### config.mk
export PLATFORM = ihp-sg13g2
export DESIGN_NAME = note_step_sequencer
export DESIGN_NICKNAME = d
export VERILOG_FILES = /design/src/rtl/note_step_sequencer.sv
export SDC_FILE = /design/constraint.sdc
export NUM_CORES = 1
export LEC_CHECK = 0
export ABC_AREA = 1
export CORE_ASPECT_RATIO = 1.5
export CORE_MARGIN = 22
export CORE_UTILIZATION = 54
export CTS_CLUSTER_DIAMETER = 30
export CTS_CLUSTER_SIZE = 5
export DETAILED_ROUTE_END_ITERATION = 10
export DONT_BUFFER_PORTS = 1
export GPL_TIMING_DRIVEN = 0
export PLACE_DENSITY = 0.76
export SKIP_CTS_REPAIR_TIMING = 1
export SLEW_MARGIN = 20
export SYNTH_ARGS = -nofsm -noshare
export SYNTH_HDL_FRONTEND = slang
export SYNTH_SLANG_ARGS = --single-unit
### constraint.sdc
create_clock -name clk -period 4.2 [get_ports clk]
set_input_delay 0.63 -clock clk [delete_from_list [all_inputs] [get_ports clk]]
set_output_delay 0.63 -clock clk [all_outputs]
set_load 0.05 [all_outputs]
### src/rtl/note_step_sequencer.sv
// Step sequencer: plays a small pattern of frequency words with programmable step and gate length.
// Optional build macro SEQ_LOOP_EN: wrap to step 0 after seq_last instead of returning to IDLE.
module note_step_sequencer #(
  parameter int STEPS    = 8,
  parameter int FREQ_W   = 24,
  parameter int TICK_DIV = 50000,
  parameter int AW       = $clog2(STEPS)
) (
  input  logic              clk,
  input  logic              rst,
  input  logic              start,
  input  logic              stop,
  input  logic              wr_en,
  input  logic [AW-1:0]     wr_addr,
  input  logic [FREQ_W-1:0] wr_freq,
  input  logic              wr_rest,
  input  logic [AW-1:0]     seq_last,
  input  logic [7:0]        step_ticks,
  input  logic [7:0]        gate_ticks,
  output logic [FREQ_W-1:0] freq_out,
  output logic              gate_out,
  output logic [AW-1:0]     step_idx,
  output logic              step_strobe,
  output logic              running
);

  localparam int PW = $clog2(TICK_DIV);
  localparam logic [PW-1:0] PRESC_LAST = PW'(TICK_DIV - 1);

  typedef enum logic [1:0] {
    ST_IDLE     = 2'd0,
    ST_GATE_ON  = 2'd1,
    ST_GATE_OFF = 2'd2
  } state_t;

  state_t            state_r, state_s;
  logic [PW-1:0]     presc_r, presc_s;
  logic [7:0]        tick_cnt_r, tick_cnt_s;
  logic [FREQ_W-1:0] freq_out_r, freq_out_s;
  logic              gate_out_r, gate_out_s;
  logic [AW-1:0]     step_idx_r, step_idx_s;
  logic              step_strobe_r, step_strobe_s;
  logic              running_r;

  logic [FREQ_W-1:0] mem_freq_r [STEPS];
  logic              mem_rest_r [STEPS];

  logic              tick_s;
  logic [7:0]        eff_step_s;
  logic [8:0]        tick_next_s;
  logic              step_end_s;
  logic              gate_end_s;
  logic              enter_s;
  logic [AW-1:0]     enter_idx_s;

  assign tick_s      = (state_r != ST_IDLE) && (presc_r == PRESC_LAST);
  assign eff_step_s  = (step_ticks == 8'd0) ? 8'd1 : step_ticks;
  assign tick_next_s = {1'b0, tick_cnt_r} + 9'd1;
  assign step_end_s  = tick_s && (tick_next_s == {1'b0, eff_step_s});
  assign gate_end_s  = tick_s && (tick_next_s == {1'b0, gate_ticks}) && (gate_ticks < eff_step_s);

  // Pattern RAM: cleared on reset, written from the register bank in any state.
  always_ff @(posedge clk) begin
    if (rst) begin
      for (int i = 0; i < STEPS; i++) begin
        mem_freq_r[i] <= {FREQ_W{1'b0}};
        mem_rest_r[i] <= 1'b0;
      end
    end else if (wr_en) begin
      mem_freq_r[wr_addr] <= wr_freq;
      mem_rest_r[wr_addr] <= wr_rest;
    end
  end

  // Next-state and output decode; step entry overrides the per-state defaults.
  always_comb begin
    state_s       = state_r;
    presc_s       = presc_r;
    tick_cnt_s    = tick_cnt_r;
    freq_out_s    = freq_out_r;
    gate_out_s    = gate_out_r;
    step_idx_s    = step_idx_r;
    step_strobe_s = 1'b0;
    enter_s       = 1'b0;
    enter_idx_s   = {AW{1'b0}};

    if (stop) begin
      state_s    = ST_IDLE;
      gate_out_s = 1'b0;
      presc_s    = {PW{1'b0}};
      tick_cnt_s = 8'd0;
    end else if (start) begin
      enter_s     = 1'b1;
      enter_idx_s = {AW{1'b0}};
    end else begin
      case (state_r)
        ST_IDLE: begin
          gate_out_s = 1'b0;
        end
        ST_GATE_ON, ST_GATE_OFF: begin
          if (!tick_s) begin
            presc_s = presc_r + {{(PW-1){1'b0}}, 1'b1};
          end else if (step_end_s) begin
            presc_s = {PW{1'b0}};
            if (step_idx_r != seq_last) begin
              enter_s     = 1'b1;
              enter_idx_s = step_idx_r + {{(AW-1){1'b0}}, 1'b1};
            end else begin
`ifdef SEQ_LOOP_EN
              enter_s     = 1'b1;
              enter_idx_s = {AW{1'b0}};
`else
              state_s    = ST_IDLE;
              gate_out_s = 1'b0;
              tick_cnt_s = 8'd0;
`endif
            end
          end else begin
            presc_s    = {PW{1'b0}};
            tick_cnt_s = tick_next_s[7:0];
            if ((state_r == ST_GATE_ON) && gate_end_s) begin
              gate_out_s = 1'b0;
              state_s    = ST_GATE_OFF;
            end else begin
              gate_out_s = gate_out_r;
            end
          end
        end
        default: begin
          state_s    = ST_IDLE;
          gate_out_s = 1'b0;
          presc_s    = {PW{1'b0}};
          tick_cnt_s = 8'd0;
        end
      endcase
    end

    // Entry reads the RAM's current contents, so a same-cycle write is heard next visit.
    if (enter_s) begin
      step_idx_s    = enter_idx_s;
      freq_out_s    = mem_freq_r[enter_idx_s];
      step_strobe_s = 1'b1;
      tick_cnt_s    = 8'd0;
      presc_s       = {PW{1'b0}};
      gate_out_s    = !mem_rest_r[enter_idx_s] && (gate_ticks != 8'd0);
      state_s       = gate_out_s ? ST_GATE_ON : ST_GATE_OFF;
    end else begin
      step_strobe_s = 1'b0;
    end
  end

  // State, counters and registered outputs.
  always_ff @(posedge clk) begin
    if (rst) begin
      state_r       <= ST_IDLE;
      presc_r       <= {PW{1'b0}};
      tick_cnt_r    <= 8'd0;
      freq_out_r    <= {FREQ_W{1'b0}};
      gate_out_r    <= 1'b0;
      step_idx_r    <= {AW{1'b0}};
      step_strobe_r <= 1'b0;
      running_r     <= 1'b0;
    end else begin
      state_r       <= state_s;
      presc_r       <= presc_s;
      tick_cnt_r    <= tick_cnt_s;
      freq_out_r    <= freq_out_s;
      gate_out_r    <= gate_out_s;
      step_idx_r    <= step_idx_s;
      step_strobe_r <= step_strobe_s;
      running_r     <= (state_s != ST_IDLE);
    end
  end

  assign freq_out    = freq_out_r;
  assign gate_out    = gate_out_r;
  assign step_idx    = step_idx_r;
  assign step_strobe = step_strobe_r;
  assign running     = running_r;

endmodule

### Word-level counts from Yosys, hierarchy flattened

Memories as Yosys holds them, arrays and structs flattened. A register that Yosys moved wholly into a read port is not among the register bits.
Cells that the tools add are included.

* output and inout port bits: 30
* bits of input ports: 52
* bits in registers: 32
* RAM bits: 200
* memories: 2
* word-level logic and storage cells: 94

* equal/unequal tests: 12
* mux-type cells: 48
* reductions and logical operators: 19
* $add $sub $neg: 3
* order comparisons: 1
* bitwise logic cells: 2

Memory list
* mem_freq_r: words 8, width 24, read ports 1, clocked after memory_dff 1, write ports 8, RTL line 45 `logic [FREQ_W-1:0] mem_freq_r [STEPS];`
* mem_rest_r: words 8, width 1, read ports 1, clocked after memory_dff 0, write ports 8, RTL line 46 `logic mem_rest_r [STEPS];`

Operators with widths (number)
* 8-bit two-way mux: 4
* 16-bit one-hot mux with 2 select lines: 1
* 24-bit two-way mux: 1
* 3-bit two-way mux: 8
* 24-bit OR reduction: 1
* 1-bit two-way mux: 23
* 9-bit by 8-bit equality test with 1-bit output: 2
* 16-bit by 1-bit adder with 16-bit output, second input constant: 1
* 16-bit equality test, second input constant: 1
* 16-bit two-way mux: 1
* 2-bit two-way mux: 8
* 8-bit one-hot mux with 2 select lines: 1
* 5-bit != test, second input constant: 2
* 8-bit by 1-bit adder with 9-bit output, second input constant: 1
* 8-bit logical NOT: 1
* 8-bit < comparator: 1
* 4-bit AND reduction: 2
* 8-bit nonzero test: 1
* 1-bit logical AND: 6
* 4-bit != test, second input constant: 1
* 2-bit one-hot mux with 2 select lines: 1
* 2-bit nonzero test: 2
* 3-bit by 1-bit adder with 3-bit output, second input constant: 1
* 3-bit by 1-bit != test with 1-bit output, second input constant: 1
* other kinds (12): 13

### Depth between registers and ports, before layout

An unclocked memory read counts as a cell.

* word-level depth: 15
* depth in mapped cells: 21

### Least setup slack after synthesis

Ideal clock, no wire load.

* path kind: input to register
* start: input port step_ticks[3]
* end: register freq_out_r[10], in the netlist freq_out[10], read port of mem_freq_r
* stages: 17
* path buffers: 2
* path slack: 2.028 ns
* arrival: 2.046 ns
* cells stage by stage: buf_1 > nor2_1 > nand2_1 > nor2_1 > nor2_1 > xnor2_1 > nand3_1 > nor2_2 > inv_1 > nor3_2 > nand2_2 > nor2_2 > buf_2 > o21ai_1 > o21ai_1 > a22oi_1 > a21oi_1

* cells in the longest elaborated chain, start to end: 9

Ends and longest elaborated chain
* from (decl): RTL line 18 `input logic [7:0] step_ticks,`
* 8-bit logical NOT: RTL line 57 `assign eff_step_s = (step_ticks == 8'd0) ? 8'd1 : step_ticks;`
* 8-bit two-way mux *: RTL line 57
* 9-bit by 8-bit equality test with 1-bit output *: RTL line 59 `assign step_end_s = tick_s && (tick_next_s == {1'b0, eff_step_s});`
* 1-bit logical AND *: RTL line 59
* 3-bit two-way mux or 1-bit two-way mux (tied branches): RTL line 103 `end else if (step_end_s) begin`
* 3-bit two-way mux or 1-bit two-way mux (tied branches): RTL line 101 `if (!tick_s) begin`
* 3-bit two-way mux or 1-bit two-way mux (tied branches): RTL line 96 `case (state_r)`
* 3-bit two-way mux or 1-bit two-way mux (tied branches): RTL line 92 `end else if (start) begin`
* 3-bit two-way mux or 1-bit two-way mux (tied branches): RTL line 87 `if (stop) begin`
* to (decl): RTL line 39 `logic [FREQ_W-1:0] freq_out_r, freq_out_s;`

Mark *: on every way between the ends. The rest lies on a longest branch, timed or not.
A chain may end at the register's enable or synchronous reset.

### Worst setup path after layout

* start: register tick_cnt_r[1]
* end: register freq_out_r[12], in the netlist freq_out[12], read port of mem_freq_r

* cells in the longest elaborated chain, start to end: 8

Ends and longest elaborated chain
* from (decl): RTL line 38 `logic [7:0] tick_cnt_r, tick_cnt_s;`
* from (signal assigned): RTL line 166 `tick_cnt_r <= tick_cnt_s;`
* 8-bit by 1-bit adder with 9-bit output *: RTL line 58 `assign tick_next_s = {1'b0, tick_cnt_r} + 9'd1;`
* 9-bit by 8-bit equality test with 1-bit output *: RTL line 59
* 1-bit logical AND *: RTL line 59
* 3-bit two-way mux or 1-bit two-way mux (tied branches): RTL line 103
* 3-bit two-way mux or 1-bit two-way mux (tied branches): RTL line 101
* 3-bit two-way mux or 1-bit two-way mux (tied branches): RTL line 96
* 3-bit two-way mux or 1-bit two-way mux (tied branches): RTL line 92
* 3-bit two-way mux or 1-bit two-way mux (tied branches): RTL line 87

Marks and branches as above.

==> impl_summary.txt <==
----------------------------------------------------
[Timing]
  RSZ-0062 raised after global routing ... false
  Accumulated negative setup slack ... 0 ns
  Setup ws final ... 1.18 ns
  Count of endpoints failing hold in the final timing report ... 0
  Peak Freq ... 0.331 GHz
  Setup-violating endpoint count in the final report ... 0
  Clock skew after layout ... 0.00341 ns
  Max-fanout violation count ... 1
  Share of the clock period used by the worst path after layout ... 72.0%
  Total count of max-transition violations in the final report ... 0
  Worst-Margin Slew ... 0.648 ns
  Headroom to the max-slew limit ... 74.1%
  Final min period ... 3.02 ns

[Clock network]
  Clock-pin slew reported for the worst setup and hold paths after clock tree synthesis ... 0.02 ns
  H-tree Lvls ... 4
  Maximum root-to-sink buffer count ... 3
  Clock Tree Root ... buf_8
  CTS tree ... built
  # clock sinks ... 256
  Number of CTS-inserted buffers ... 77
  Clock latency of the later-clocked register in the worst-skew pair ... 0.39 ns

[Final layout]
  Signed area change from the synthesized netlist to the final layout ... 27.0%
  Area of combinational cells with multiple inputs ... 0.00903 mm2
  Final-layout fill cell count ... 2079
  Final cell utilization of the core ... 68.9%
  Design area ... 0.0295 mm2
  NumNets Final ... 1994
  Fraction of layout cells with a size suffix above 1 ... 7.26%
  Seq. cell area ... 0.0125 mm2
  Final antenna diode count ... 0

[Setup path]
  Highest net fanout along the worst path ... 8
  Capturing instance or port of the critical path ... freq_out[12]
  Slowest stage delay, CP ... 0.28 ns
  Crit path buf inv count ... 7
  Reg2Reg Capture Point ... freq_out[12]
  Top delay family on crit path ... simple AND/OR/NAND/NOR gates
  Critical Path AT ... 3.28 ns
  Ordered list of cells on the worst path ... buf_8, nand3_1, nor3_2, nand4_1, nand3_1, nand2_2, nor3_2, nand3_1, nor2_1, buf_2, buf_1, inv_4, buf_1, buf_4, buf_1, o21ai_1, a21oi_1, o21ai_1, a21oi_1
  Number of cell instances on the worst register-to-register path ... 19
  Critical path launch point ... tick_cnt_r[1]
  FF-to-FF Start ... tick_cnt_r[1]
  Number of cells on the critical path ... 19
  Data required time of the critical path ... 4.46 ns
  Reg2reg setup slack ... 1.18 ns
  Category of the critical setup timing path ... reg -> reg
  Startpoint types ... register
  Critical path's slowest cell ... nand4_1
  Nature of the critical path endpoint ... register

[Placed design]
  Final GP Congestion ... 0.491
  Detailed placement HPWL ... 44400 um
  Placed cell areas ... 0.0256 mm2
  Number of buffers added on ports ... 0
  Pre-CTS WS ... 0.985 ns

[Synthesis]
  Dominant synthesized flop cell ... dfrbpq_1
  Cell Area, Synth ... 0.0232 mm2
  Top cells by area, synth ... dfrbpq_1 54%, o21ai_1 12%, nand2_1 10%, a21oi_1 3.7%, inv_1 3.2%
  Number of instances in the synthesized netlist ... 1537
  Post-Syn Area per Cell ... 15.1 um2
  Post-synthesis cell type with the largest combined area ... dfrbpq_1
  Total of flip-flops plus latches after synthesis ... 256
  Area share of the leading cell type in the synthesized netlist ... 54.0%
  Share of the yosys chip area belonging to registers ... 54.0%
  Number of unique standard cell types used by synthesis ... 32
  Most frequent cell after synthesis ... nand2_1
  Number of warning messages in the yosys log ... 1
  Most used standard cells in the synthesized netlist ... 323 x nand2_1, 300 x o21ai_1, 256 x dfrbpq_1, 137 x inv_1, 95 x a21oi_1

[Drt]
  Number of violations reported at the end of detailed-routing iteration 0 ... 1065
  Detailed-route wire length per cell ... 29.8 um
  Post-DR vias/cell ... 6.22
  Antenna Nets Post-Route ... 0
  Routed vias ... 12200
  First-pass iteration count of the detailed router ... 5
  Final WL ... 58700 um
  DRC Markers ... 0

[Worst hold path]
  Min-delay worst type ... reg -> reg

[Job]
  Max cap viols ... 0

[Global route]
  Grt total ovfl ... 0
  Via count of the first global-routing pass ... 11300
  Pin count of the biggest net entering global routing ... 17
  First-pass GRT wire length ... 86200 um
  Total Routing Usage GR ... 12.3%
  Initial antenna violation count ... 0

[Floorplanning]
  Area of the core region ... 0.0428 mm2
  Top-Level Pins ... 82
  Chip width ... 213 um
  Rows ... 67
  Number of tap cells added at floorplan ... 0
  Die Area ... 0.0636 mm2
  Die boundary height ... 298 um
  Effective utilization at floorplan ... 54.3%

[Power and ir drop]
  Peak ir drop on the vdd network ... 5.19 mV
  Leakage power of the design ... 1020 nW
  Tot Pwr ... 7.49 mW
  Total power per unit cell area ... 254 mW/mm2

[Run status]
  Run status ... finished, violations left
  Violated checks ... fanout limit

----------------------------------------------------
[placed cells by master, fill, tap and decap left out, types with 14 or more instances in the layout]
master | netlist | final
a21oi_1 | 95 | 95
a22oi_1 | 34 | 34
buf_1 | 60 | 131
buf_16 | 0 | 80
buf_2 | 19 | 19
buf_8 | 7 | 14
dfrbpq_1 | 256 | 256
inv_1 | 137 | 152
nand2_1 | 323 | 323
nand2b_1 | 69 | 69
nand3_1 | 56 | 56
nor2_1 | 81 | 81
nor3_1 | 21 | 21
o21ai_1 | 300 | 300
tiehi | 1 | 256
xnor2_1 | 15 | 15
[worst reg2reg max path, stage by stage, from the launching register on]
cell and delay, ns:
dfrbpq_1 0.19, buf_8 0.08, nand3_1 0.16, nor3_2 0.18, nand4_1 0.28, nand3_1 0.12, nand2_2 0.09, nor3_2 0.24
nand3_1 0.13, nor2_1 0.08, buf_2 0.10, buf_1 0.21, inv_4 0.06, buf_1 0.19, buf_4 0.15, buf_1 0.25
o21ai_1 0.09, a21oi_1 0.06, o21ai_1 0.14, a21oi_1 0.09
[logic make-up after synthesis]
family,synth area share [%]
and+or+nand+nor,20.4
AOI/OAI and AO/OA,17.5
DFF,54.0
buffers and inverters,7.06
xor gates and xnor gates,1.00
other,0.0313
[metrics by stage]
step | cells | hold slack [ns]
CTS | 1969 | 0.287
finish | 1969 | 0.286
global placement | 1792 | 0.275
global route | 1969 | 0.295
floorplan | 1792 | 0.266
detailed placement | 1863 | 0.280
[final cells by class]
cell class,count,share of cell area (%)
inverter,141,2.64
timing repair buffer,71,1.75
tie,256,6.30
clock inverter,19,0.375
sequential,256,42.5
multi-input combinational,1047,30.6
clock buffer,87,12.9
buffer,92,2.92
[report_power, final]
group	total (mW)	internal [mW]	switching, mW
clock network	3.92	2.89	1.03
registers	3.38	3.36	0.0192
logic	0.183	0.0417	0.141
[metal layers]
| metal | global-route usage, % | wire length [um] | vias to the layer above |
|---|---|---|---|
| Metal5 | 0 | 97 | - |
| Metal4 | 2.00 | 6480 | 18 |
| Metal3 | 16.1 | 21800 | 696 |
| Metal2 | 33.2 | 30300 | 5636 |
| Metal1 | - | - | 5888 |
[state kept, by name, summed over array words and instances, names as in the netlist]
name / cells
gate_out: 1
mem_rest_r: 8
running: 1
step_strobe: 1
mem_freq_r: 192
state_r: 2
presc_r: 16
step_idx: 3
tick_cnt_r: 8
freq_out: 24
[worst min-delay path by stage]
stage	slack [ns]	from	endpoint	cells after the start
2_1_floorplan	0.27	mem_freq_r[0][10]	mem_freq_r[0][10]	2
4_1_cts	0.29	mem_freq_r[0][3]	mem_freq_r[0][3]	2
3_5_place_dp	0.28	mem_freq_r[3][6]	mem_freq_r[3][6]	2
5_1_grt	0.30	mem_freq_r[2][2]	mem_freq_r[2][2]	2
6_report	0.29	mem_freq_r[3][19]	mem_freq_r[3][19]	2
3_3_place_gp	0.28	mem_freq_r[3][20]	mem_freq_r[3][20]	2
Note: power is estimated with default switching activity, not from simulation.
